==> src/rtl/sort3_serial.sv <==
// Sequential three-operand sorter: one shared comparator applied over three
// compare-swap passes (0,1), (1,2), (0,1), with a valid/ready handshake on each side.
module sort3_serial #(
   parameter int WIDTH = 16
) (
   input  logic             clk,
   input  logic             rst,
   input  logic             in_valid,
   output logic             in_ready,
   input  logic [WIDTH-1:0] A,
   input  logic [WIDTH-1:0] B,
   input  logic [WIDTH-1:0] C,
   output logic             out_valid,
   input  logic             out_ready,
   output logic [WIDTH-1:0] max_val,
   output logic [WIDTH-1:0] mid_val,
   output logic [WIDTH-1:0] min_val,
   output logic [1:0]       largest,
   output logic [1:0]       smallest,
   output logic             all_equal,
   output logic [15:0]      sort_count
);

   localparam logic [2:0] IDLE  = 3'd0;
   localparam logic [2:0] CS01A = 3'd1;
   localparam logic [2:0] CS12  = 3'd2;
   localparam logic [2:0] CS01B = 3'd3;
   localparam logic [2:0] DONE  = 3'd4;

   // Each slot word is {value, tag}; tag occupies the two LSBs.
   logic [2:0]       state_reg, state_next;
   logic [15:0]      sort_count_reg, sort_count_next;
   logic [WIDTH+1:0] slot_reg  [3];
   logic [WIDTH+1:0] slot_next [3];
   logic [WIDTH+1:0] load_word [3];

   logic             load;
   logic             busy;
   logic             pair_hi;
   logic [1:0]       lo_idx, hi_idx;
   logic [WIDTH+1:0] lo_word, hi_word;
   logic             swap;

   assign load      = (state_reg == IDLE) && in_valid;
   assign busy      = (state_reg == CS01A) || (state_reg == CS12) || (state_reg == CS01B);
   assign pair_hi   = (state_reg == CS12);
   assign lo_idx    = pair_hi ? 2'd1 : 2'd0;
   assign hi_idx    = pair_hi ? 2'd2 : 2'd1;
   assign lo_word   = pair_hi ? slot_reg[1] : slot_reg[0];
   assign hi_word   = pair_hi ? slot_reg[2] : slot_reg[1];
   // Strict compare on values only keeps equal operands in input order.
   assign swap      = busy && (lo_word[WIDTH+1:2] > hi_word[WIDTH+1:2]);

   assign load_word[0] = {A, 2'b00};
   assign load_word[1] = {B, 2'b01};
   assign load_word[2] = {C, 2'b10};

   generate
      for (genvar gi = 0; gi < 3; gi++) begin : g_slot
         always_comb begin
            slot_next[gi] = slot_reg[gi];
            if (load) begin
               slot_next[gi] = load_word[gi];
            end else if (swap) begin
               if (lo_idx == 2'(gi)) slot_next[gi] = hi_word;
               if (hi_idx == 2'(gi)) slot_next[gi] = lo_word;
            end
         end

         always_ff @(posedge clk or posedge rst) begin
            if (rst) slot_reg[gi] <= '0;
            else     slot_reg[gi] <= slot_next[gi];
         end
      end
   endgenerate

   always_comb begin
      state_next      = state_reg;
      sort_count_next = sort_count_reg;
      case (state_reg)
         IDLE:    if (in_valid) state_next = CS01A;
         CS01A:   state_next = CS12;
         CS12:    state_next = CS01B;
         CS01B:   state_next = DONE;
         DONE: begin
            if (out_ready) begin
               state_next      = IDLE;
               sort_count_next = sort_count_reg + 16'd1;
            end
         end
         default: state_next = IDLE;
      endcase
   end

   always_ff @(posedge clk or posedge rst) begin
      if (rst) begin
         state_reg      <= IDLE;
         sort_count_reg <= '0;
      end else begin
         state_reg      <= state_next;
         sort_count_reg <= sort_count_next;
      end
   end

   assign in_ready   = (state_reg == IDLE);
   assign out_valid  = (state_reg == DONE);
   assign min_val    = slot_reg[0][WIDTH+1:2];
   assign smallest   = slot_reg[0][1:0];
   assign mid_val    = slot_reg[1][WIDTH+1:2];
   assign max_val    = slot_reg[2][WIDTH+1:2];
   assign largest    = slot_reg[2][1:0];
   // Gated so the all-zero reset contents do not read as "all equal".
   assign all_equal  = out_valid && (slot_reg[0][WIDTH+1:2] == slot_reg[2][WIDTH+1:2]);
   assign sort_count = sort_count_reg;

endmodule

==> config.mk <==
export PLATFORM = asap7
export DESIGN_NAME = sort3_serial
export DESIGN_NICKNAME = d
export VERILOG_FILES = /design/src/rtl/sort3_serial.sv
export SDC_FILE = /design/constraint.sdc
export NUM_CORES = 1
export LEC_CHECK = 0
export ABC_AREA = 1
export BUFFER_PORTS_ARGS = -buffer_cell BUFx2_ASAP7_75t_R
export CORE_ASPECT_RATIO = 1.4
export CORE_UTILIZATION = 45
export CORNER = TC
export DETAILED_ROUTE_END_ITERATION = 8
export GPL_TIMING_DRIVEN = 0
export PLACE_DENSITY = 0.73
export SYNTH_ARGS = -nofsm -noshare
export SYNTH_HDL_FRONTEND = slang
export SYNTH_SLANG_ARGS = --single-unit
==> constraint.sdc <==
# times in ps, capacitances in fF
create_clock -name clk -period 839 [get_ports clk]
set_input_delay 167.8 -clock clk [delete_from_list [all_inputs] [get_ports clk]]
set_output_delay 167.8 -clock clk [all_outputs]
set_load 2 [all_outputs]
==> impl_metrics.ini, run 1 <==
[status]
outcome = completed

[synthesis]
postSynthCellCount = 796
synth_sequential_area_ratio_pct = 26.40
synth-seq-cells = 73
yosys.area.top_type = DFFASRHQNx1_ASAP7_75t_R
synthesis.area_per_instance_um2 = 0.1317
post_synth_num_cell_types = 39
synth-warning-count = 1
yosys-top-cells-area = DFFASRHQNx1_ASAP7_75t_R (26%), OAI21x1_ASAP7_75t_R (14%), NAND3x2_ASAP7_75t_R (8.3%)
synth.top_cell.area_share_pct = 26.40
total_standard_cell_area_after_synthesis_um2 = 104.8

[timing]
fmax_mhz = 1864
final.min_clock_period_ps = 536.5
final_max_slew_viol_count = 0
layout_worst_path_cycle_share_pct = 63.95
final-hold-violation-count = 0
clock_skew_ps = 4.700
slew_headroom_pct = 61.98
timing.setup.tns_ps = 0
tightest_slew_ps = 121.7
setup_violations = 0
unrepaired_setup_endpoints_after_global_routing = no

[worst_setup_path]
master_of_the_slowest_instance_on_the_critical_path = DFFASRHQNx1_ASAP7_75t_R
worstPathRequired_ps = 671
timing.reg2reg.worst_path_depth = 16
setup.worst_path.start_class = register
timing.rr.end = min_val[2]
setup.worst_path.start = state_reg[0]
worst_path_largest_cell_delay_ps = 87
crit_path_max_fanout = 10
cp_cell_sequence = NAND2x2 -> BUFx12f -> BUFx6f -> NOR2x1 -> BUFx2 -> BUFx2
critical_path.endpoint = in_ready
most_prevalent_standard_cell_on_the_critical_path = BUFx2_ASAP7_75t_R
critical_path_arrival_ps = 369
path_depth = 6
reg2reg_from = state_reg[0]
path_delay_family = buffers and inverters
critical_path.endpoint_type = output pin
cp.buffers_inverters = 4
rrSetupSlack_ps = 366
path_class = reg -> out

[final_layout]
flow.area_growth_from_synthesis_pct = 17.44
most-common-layout-cells = BUFx2_ASAP7_75t_R (193), OAI21x1_ASAP7_75t_R (125), INVx1_ASAP7_75t_R (110)
insertedDiodeCount = 0
mostFrequentLayoutCell = BUFx2_ASAP7_75t_R
layout.core_utilization_pct = 53.76
finish.net_count = 1055
drive_above_1_share_pct = 36.21

[die]
initial_standard_cell_utilization_of_the_core_pct = 45.77
io_pins = 123
core_um2 = 229.0
floorplan.rows = 66
die_h_um = 20.06
design.die.area_um2 = 298.9
fp.dieW_um = 14.90

[clock_tree]
cts_root_buf = BUFx4_ASAP7_75t_R
clkSinkCount = 73
max-clock-path-buffers = 2
hold_buffers = 0
worstSkewPairLatency_ps = 67
cts.clk_slew.worst_paths_ps = 27
clock_tree.htree_level_count = 3
cts_repair_resize_count = 0
cts_post_setup_buffers_inserted = 0
cts_tree = done
cts_buffers = 9

[power_and_ir_drop]
power.leakage_nw = 93.89
power_per_cell_area_mw_per_mm2 = 10050
max-vdd-ir-drop_uv = 3370

[grt]
globalRouteTotalUtil_pct = 10.81
grt_max_degree = 31
wire_length_of_the_first_global_routing_pass_um = 3940
via_count_of_the_first_global_routing_pass = 7078
global_route.overflow_total = 0

[route]
detail_route.wirelength_um = 2632
m2_length_um = 862
drtAntennaViolNets = 0
drt_iter0_markers = 107
routed-wl-m3_um = 1429
number_of_drc_violations_after_detailed_routing = 0
m4_wirelength_um = 226
dr.pass1.iters = 4
route.detailed.vias_per_inst = 6.672
route.vias.total = 7606
avgRoutedWirePerCell_um = 2.309

[placed_design]
dp_hpwl_um = 2203
place_congestion = 0.5945
io_buffer_count = 122

[run]
maxCapViolations = 0

[worst_hold_path]
hold_path.class = reg -> reg
how the worst min path moves through the flow:
stage | startpoint | to | cells past startpoint
after floorplan | sort_count[8] | sort_count[8] | 1
after global placement | sort_count[8] | sort_count[8] | 1
after detailed placement | sort_count[8] | sort_count[8] | 1
after CTS | sort_count[8] | sort_count[8] | 1
after global routing | sort_count[8] | sort_count[8] | 1
final | sort_count[8] | sort_count[8] | 1
area by class of cell:
class | instances | area, um2
clock inverters | 5 | 0.4666
fillers | 1280 | 105.9
well taps | 132 | 3.849
repair buffers | 124 | 9.535
inverters | 118 | 5.351
multi-input cells | 509 | 62.64
flip-flops and latches | 73 | 27.67
tie cells | 73 | 3.193
clock buffers | 11 | 1.268
plain buffers | 95 | 9.142
worst register-to-register path, stage delays in order, from the launching register on:
cell and delay [ps]:
DFFASRHQNx1_ASAP7_75t_R 87, NAND2x2_ASAP7_75t_R 46, BUFx12f_ASAP7_75t_R 34, NOR3x1_ASAP7_75t_R 22, NOR2x1_ASAP7_75t_R 28, NOR2x1_ASAP7_75t_R 23
INVx1_ASAP7_75t_R 15, NAND2x1_ASAP7_75t_R 15, NOR2x1_ASAP7_75t_R 15, NAND2x1_ASAP7_75t_R 12, NOR2x1_ASAP7_75t_R 18, AOI21x1_ASAP7_75t_R 19
OAI21x1_ASAP7_75t_R 17, BUFx10_ASAP7_75t_R 30, BUFx12f_ASAP7_75t_R 36, NAND3x2_ASAP7_75t_R 26, NAND2x2_ASAP7_75t_R 13
report_power, final:
part	switching [mW]	internal [mW]
registers	0.0344	0.130
logic	0.635	0.365
clock network	0.0428	0.0305
metal layers:
layer	up-vias	global-route usage, %	share of wire (%)
M5	0	3.647	4.3
M4	107	2.520	8.6
M3	462	24.24	54
M2	4219	21.71	33
M1	2818	-	-
M6	0	0	0
M7	-	0	0
synth_stat cells (all sizes together):
library cell / count
AND2: 4
AND3: 36
AO21: 52
AO22: 6
AO221: 1
AOI21: 28
AOI22: 1
BUF: 95
DFFASRHQN: 73
INV: 118
NAND2: 88
NAND3: 36
NOR2: 53
NOR3: 10
OA21: 14
OA211: 1
OAI21: 125
OR3: 5
OR4: 2
OR5: 4
TIEHI: 1
XNOR2: 12
XOR2: 31
cells by family (layout without fill, tap and decap cells):
kind of cell	after synthesis	after routing	synth area share, %
buffers and inverters	213	353	13.81
and+or+nand+nor	238	238	29.19
AOI/OAI and AO/OA	228	228	23.87
xor gates and xnor gates	43	43	6.690
DFF	73	73	26.40
other	1	73	0.04172
per-stage QoR:
stage | setup WS (ps) | hold slack [ps] | total power, mW | area (um2) | instances
6_report | 302.5 | 58.54 | 1.237 | 123.1 | 1140
5_1_grt | 291.7 | 61.40 | 1.279 | 123.1 | 1140
4_1_cts | 306.9 | 58.63 | 1.236 | 123.1 | 1140
3_5_place_dp | 378.3 | 58.48 | 1.164 | 121.4 | 1124
3_3_place_gp | 381.9 | 59.14 | 1.156 | 120.7 | 1122
2_1_floorplan | 415.1 | 56.48 | 1.021 | 108.0 | 868
(Power assumes the default switching activity.)
==> inputs of run 2 (changes only) <==
PLACE_DENSITY = 0.75   (was 0.73)
clock period = 470 ps   (was 839 ps; I/O delays follow)
==> impl_metrics.ini, run 2 (synthesis gave the netlist of run 1 again) <==
[status]
outcome = completed

[route]
number_of_drc_violations_after_detailed_routing = 0
dr.pass1.iters = 4
route.vias.total = 7701
detail_route.wirelength_um = 2636
route.detailed.vias_per_inst = 6.697
drtAntennaViolNets = 0
avgRoutedWirePerCell_um = 2.292
drt_iter0_markers = 133

[timing]
slew_headroom_pct = 61.08
fmax_mhz = 2172
timing.setup.tns_ps = 0
layout_worst_path_cycle_share_pct = 97.98
holdWs_ps = 47.16
final.min_clock_period_ps = 460.5
clock_skew_ps = 5.123
tightest_slew_ps = 124.5
setup_violations = 0
final-hold-violation-count = 0
unrepaired_setup_endpoints_after_global_routing = yes
final_max_slew_viol_count = 0

[grt]
global_route.overflow_total = 0
wire_length_of_the_first_global_routing_pass_um = 3972
globalRouteTotalUtil_pct = 10.85
grt_max_degree = 27
via_count_of_the_first_global_routing_pass = 7247

[placed_design]
dp_hpwl_um = 2209
place_congestion = 0.5961
placed_cells_incl_taps = 1124
io_buffer_count = 122

[final_layout]
drive_above_1_share_pct = 36.94
most-common-layout-cells = BUFx2_ASAP7_75t_R (191), OAI21x1_ASAP7_75t_R (125), INVx1_ASAP7_75t_R (109)
insertedDiodeCount = 0
mostFrequentLayoutCell = BUFx2_ASAP7_75t_R
layout.core_utilization_pct = 54.14
final-instance-count-excl-fill = 1150
finish.net_count = 1065
final.fill_count = 1300
flow.area_growth_from_synthesis_pct = 18.28

[clock_tree]
worstSkewPairLatency_ps = 68
max-clock-path-buffers = 2
clock_tree.htree_level_count = 3
cts_root_buf = BUFx4_ASAP7_75t_R
cts_tree = done
hold_buffers = 0
cts.clk_slew.worst_paths_ps = 27
clkSinkCount = 73
cts_buffers = 9

[power_and_ir_drop]
power.leakage_nw = 95.14
power_per_cell_area_mw_per_mm2 = 17990
max-vdd-ir-drop_uv = 7740
fin_total_pwr_mw = 2.231

[worst_setup_path]
timing.rr.end = min_val[2]
path_class = reg -> reg
setup.worst_path.start_class = register
crit_path_max_fanout = 11
reg2reg_from = state_reg[0]
timing.reg2reg.worst_path_depth = 15
worstPathRequired_ps = 520
critical_path.endpoint_type = register
rrSetupSlack_ps = 9
critical_path_arrival_ps = 511

[die]
initial_standard_cell_utilization_of_the_core_pct = 45.77
design.die.area_um2 = 298.9
core_um2 = 229.0
io_pins = 123
die_h_um = 20.06
fp.dieW_um = 14.90
floorplan.rows = 66

[run]
maxCapViolations = 0

[worst_hold_path]
hold_path.class = in -> async
[run 2: layer usage]
metal  wire length [um]  global-route usage, %
M2                  812                  21.48
M3                 1455                  24.69
M4                  248                  2.298
M5                  119                  3.809
M6                    0                      0
M7                    0                      0
[run 2: critical path, cell delays in order (launching register included)]
cell and delay (ps):
DFFASRHQNx1_ASAP7_75t_R 84, NAND2x2_ASAP7_75t_R 29, BUFx6f_ASAP7_75t_R 26, BUFx6f_ASAP7_75t_R 25
OAI21x1_ASAP7_75t_R 18, OAI21x1_ASAP7_75t_R 22, XNOR2x2_ASAP7_75t_R 44, NAND2x1_ASAP7_75t_R 20
NOR3x1_ASAP7_75t_R 18, NAND2x1_ASAP7_75t_R 17, OAI21x1_ASAP7_75t_R 16, OAI21x1_ASAP7_75t_R 17
BUFx10_ASAP7_75t_R 31, BUFx12f_ASAP7_75t_R 29, NAND3x2_ASAP7_75t_R 16, NAND2x2_ASAP7_75t_R 12
[run 2: repair_timing]
action | 4_1_cts | 5_1_grt
resized for setup | 0 | 4
setup buffers | 0 | 8
setup endpoints to repair | 0 | 44
[run 2: power by group]
| part | switching, mW | internal, mW | total [mW] |
|---|---|---|---|
| Combinational | 1.14 | 0.675 | 1.81 |
| Clock | 0.0803 | 0.0430 | 0.123 |
| Sequential | 0.0610 | 0.232 | 0.293 |
| Total | 1.28 | 0.950 | 2.23 |
[run 2: worst max-delay path by stage]
stage	endpoint	depth (start not counted)	start
2_1_floorplan	slot_reg[19]	14	state_reg[0]
3_3_place_gp	max_val[2]	14	state_reg[0]
3_5_place_dp	max_val[2]	14	state_reg[0]
4_1_cts	max_val[3]	14	state_reg[2]
5_1_grt	min_val[2]	15	state_reg[0]
6_report	min_val[2]	15	state_reg[0]
[run 2: through the flow]
stage | cell area [um2] | setup slack [ps]
finish | 124.0 | 9.499
global route | 124.0 | -4.816
CTS | 123.0 | 5.763
detailed placement | 121.4 | 10.07
global placement | 120.7 | 12.70
floorplan | 108.0 | 54.77
[run 2: final cells by class]
cell class | count | area, um2 | area share (%)
sequential | 73 | 27.67 | 22.32
clock buffer | 9 | 0.9185 | 0.7408
buffer | 95 | 9.171 | 7.397
multi-input combinational | 509 | 62.64 | 50.52
timing repair buffer | 134 | 10.51 | 8.478
clock inverter | 7 | 0.6707 | 0.5409
inverter | 118 | 5.365 | 4.327
tie | 73 | 3.193 | 2.575
tap | 132 | 3.849 | 3.104
==> inputs of run 3 (changes only) <==
BUFFER_PORTS_ARGS = unset   (was -buffer_cell BUFx2_ASAP7_75t_R)
DONT_BUFFER_PORTS = 1   (was unset)
PLACE_DENSITY = 0.7   (was 0.75)
==> impl_metrics.ini, run 3 (synthesis gave the netlist of run 1 again) <==
[worst_setup_path]
critical_path_arrival_ps = 511
critical_path.endpoint_type = register
path_class = reg -> reg
setup.worst_path.start_class = register
setup.worst_path.start = state_reg[2]
crit_path_max_fanout = 10
reg2reg_from = state_reg[2]
worstPathRequired_ps = 519

[clock_tree]
cts_root_buf = BUFx4_ASAP7_75t_R
cts.clk_slew.worst_paths_ps = 27
worstSkewPairLatency_ps = 69
clock_tree.htree_level_count = 3
max-clock-path-buffers = 2
cts_buffers = 9
cts_tree = done
hold_buffers = 0
clkSinkCount = 73

[grt]
via_count_of_the_first_global_routing_pass = 6636
globalRouteTotalUtil_pct = 10.69
wire_length_of_the_first_global_routing_pass_um = 3854
global_route.overflow_total = 0
grt_max_degree = 27

[placed_design]
dp_hpwl_um = 2202
place_congestion = 0.6164
io_buffer_count = 0

[route]
detail_route.wirelength_um = 2695
route.vias.total = 7417
dr.pass1.iters = 4
drtAntennaViolNets = 0
number_of_drc_violations_after_detailed_routing = 0
route.detailed.vias_per_inst = 7.017
drt_iter0_markers = 78
avgRoutedWirePerCell_um = 2.550

[die]
core_um2 = 229.0
io_pins = 123
fp.dieW_um = 14.90
floorplan.rows = 66
initial_standard_cell_utilization_of_the_core_pct = 45.77
design.die.area_um2 = 298.9
die_h_um = 20.06

[timing]
layout_worst_path_cycle_share_pct = 98.22
fmax_mhz = 2166
timing.setup.tns_ps = 0
final_max_slew_viol_count = 0
holdWs_ps = 31.45
tightest_slew_ps = 140.1
clock_skew_ps = 6.270
slew_headroom_pct = 56.22
final-hold-violation-count = 0
setup_violations = 0
final.min_clock_period_ps = 461.7

[run]
maxCapViolations = 0

[final_layout]
multi_input_comb_area_um2 = 62.64
layout.area.seq_um2 = 27.67
finish.net_count = 972
flow.area_growth_from_synthesis_pct = 12.80
insertedDiodeCount = 0
final.fill_count = 1259
most-common-layout-cells = OAI21x1_ASAP7_75t_R (125), INVx1_ASAP7_75t_R (110), DFFASRHQNx1_ASAP7_75t_R (73), TIEHIx1_ASAP7_75t_R (73), BUFx2_ASAP7_75t_R (69)
mostFrequentLayoutCell = OAI21x1_ASAP7_75t_R
drive_above_1_share_pct = 30.49

[power_and_ir_drop]
power_per_cell_area_mw_per_mm2 = 19190
power.leakage_nw = 89.21
fin_total_pwr_mw = 2.269
max-vdd-ir-drop_uv = 7027

[worst_hold_path]
hold_path.class = in -> async

[status]
outcome = completed
[run 3: changes by cell type in the layout (fill, tap and decap cells not counted), sizes merged]
cell     delta
INV         -1
CKINVDC     +1
BUF        -93
[run 3: per-layer routing]
layer	vias to the layer above	share of wire, %	GRT usage (%)	routed length [um]
M7	-	0	0	0
M6	0	0	0	0
M5	0	6.4	5.254	172
M4	122	9.4	2.938	253
M3	502	53	23.12	1438
M2	4141	31	20.66	830
M1	2652	-	-	-
[run 3: report_power, final]
part / internal, mW / switching, mW / leakage, nW
registers: 0.232 / 0.0608 / 11.6
clock network: 0.0427 / 0.0801 / 1.86
logic: 0.700 / 1.15 / 75.7
[run 3: area by class of cell]
cell class | instances | share of cell area [%]
plain buffers | 95 | 7.781
clock buffers | 9 | 0.7768
clock inverters | 7 | 0.7275
inverters | 118 | 4.525
multi-input cells | 509 | 52.97
flip-flops and latches | 73 | 23.40
well taps | 132 | 3.255
tie cells | 73 | 2.700
repair buffers | 41 | 3.859
[run 3: worst paths after layout]
path                                       end  slack (ps)  cells past startpoint
worst min register to register   sort_count[8]          59                      1
worst max-delay path                max_val[2]           8                     16
min in group clk                  state_reg[2]          35                      2
max in group asynchronous           mid_val[2]         353                      2
worst min-delay path            sort_count[15]          31                      1
worst max register to register      max_val[2]           8                     16
[run 3: critical path, stage by stage (launching register included)]
cell and delay, ps:
DFFASRHQNx1_ASAP7_75t_R 79, BUFx3_ASAP7_75t_R 31, AND2x4_ASAP7_75t_R 23, NAND2x2_ASAP7_75t_R 23, BUFx6f_ASAP7_75t_R 31, OAI21x1_ASAP7_75t_R 23, BUFx6f_ASAP7_75t_R 26, NAND2x1_ASAP7_75t_R 13
AOI21x1_ASAP7_75t_R 16, INVx1_ASAP7_75t_R 15, OAI21x1_ASAP7_75t_R 14, AOI21x1_ASAP7_75t_R 16, OAI21x1_ASAP7_75t_R 12, AOI21x1_ASAP7_75t_R 27, BUFx3_ASAP7_75t_R 45, OAI21x1_ASAP7_75t_R 20
NAND2x2_ASAP7_75t_R 16
[run 3: repair_timing]
item | CTS | global route
setup buffers | 0 | 33
gates resized for setup | 0 | 12
setup endpoints to repair | 0 | 35
[run 3: stage by stage]
stage	setup WS, ps	util [%]	cell area (um2)	std cells
after floorplan	54.77	-	108.0	868
after global placement	11.06	48.83	111.8	1000
after detailed placement	10.12	49.12	112.5	1002
after CTS	6.096	49.89	114.3	1018
after global routing	-1.782	51.63	118.2	1057
final	8.349	51.63	118.2	1057
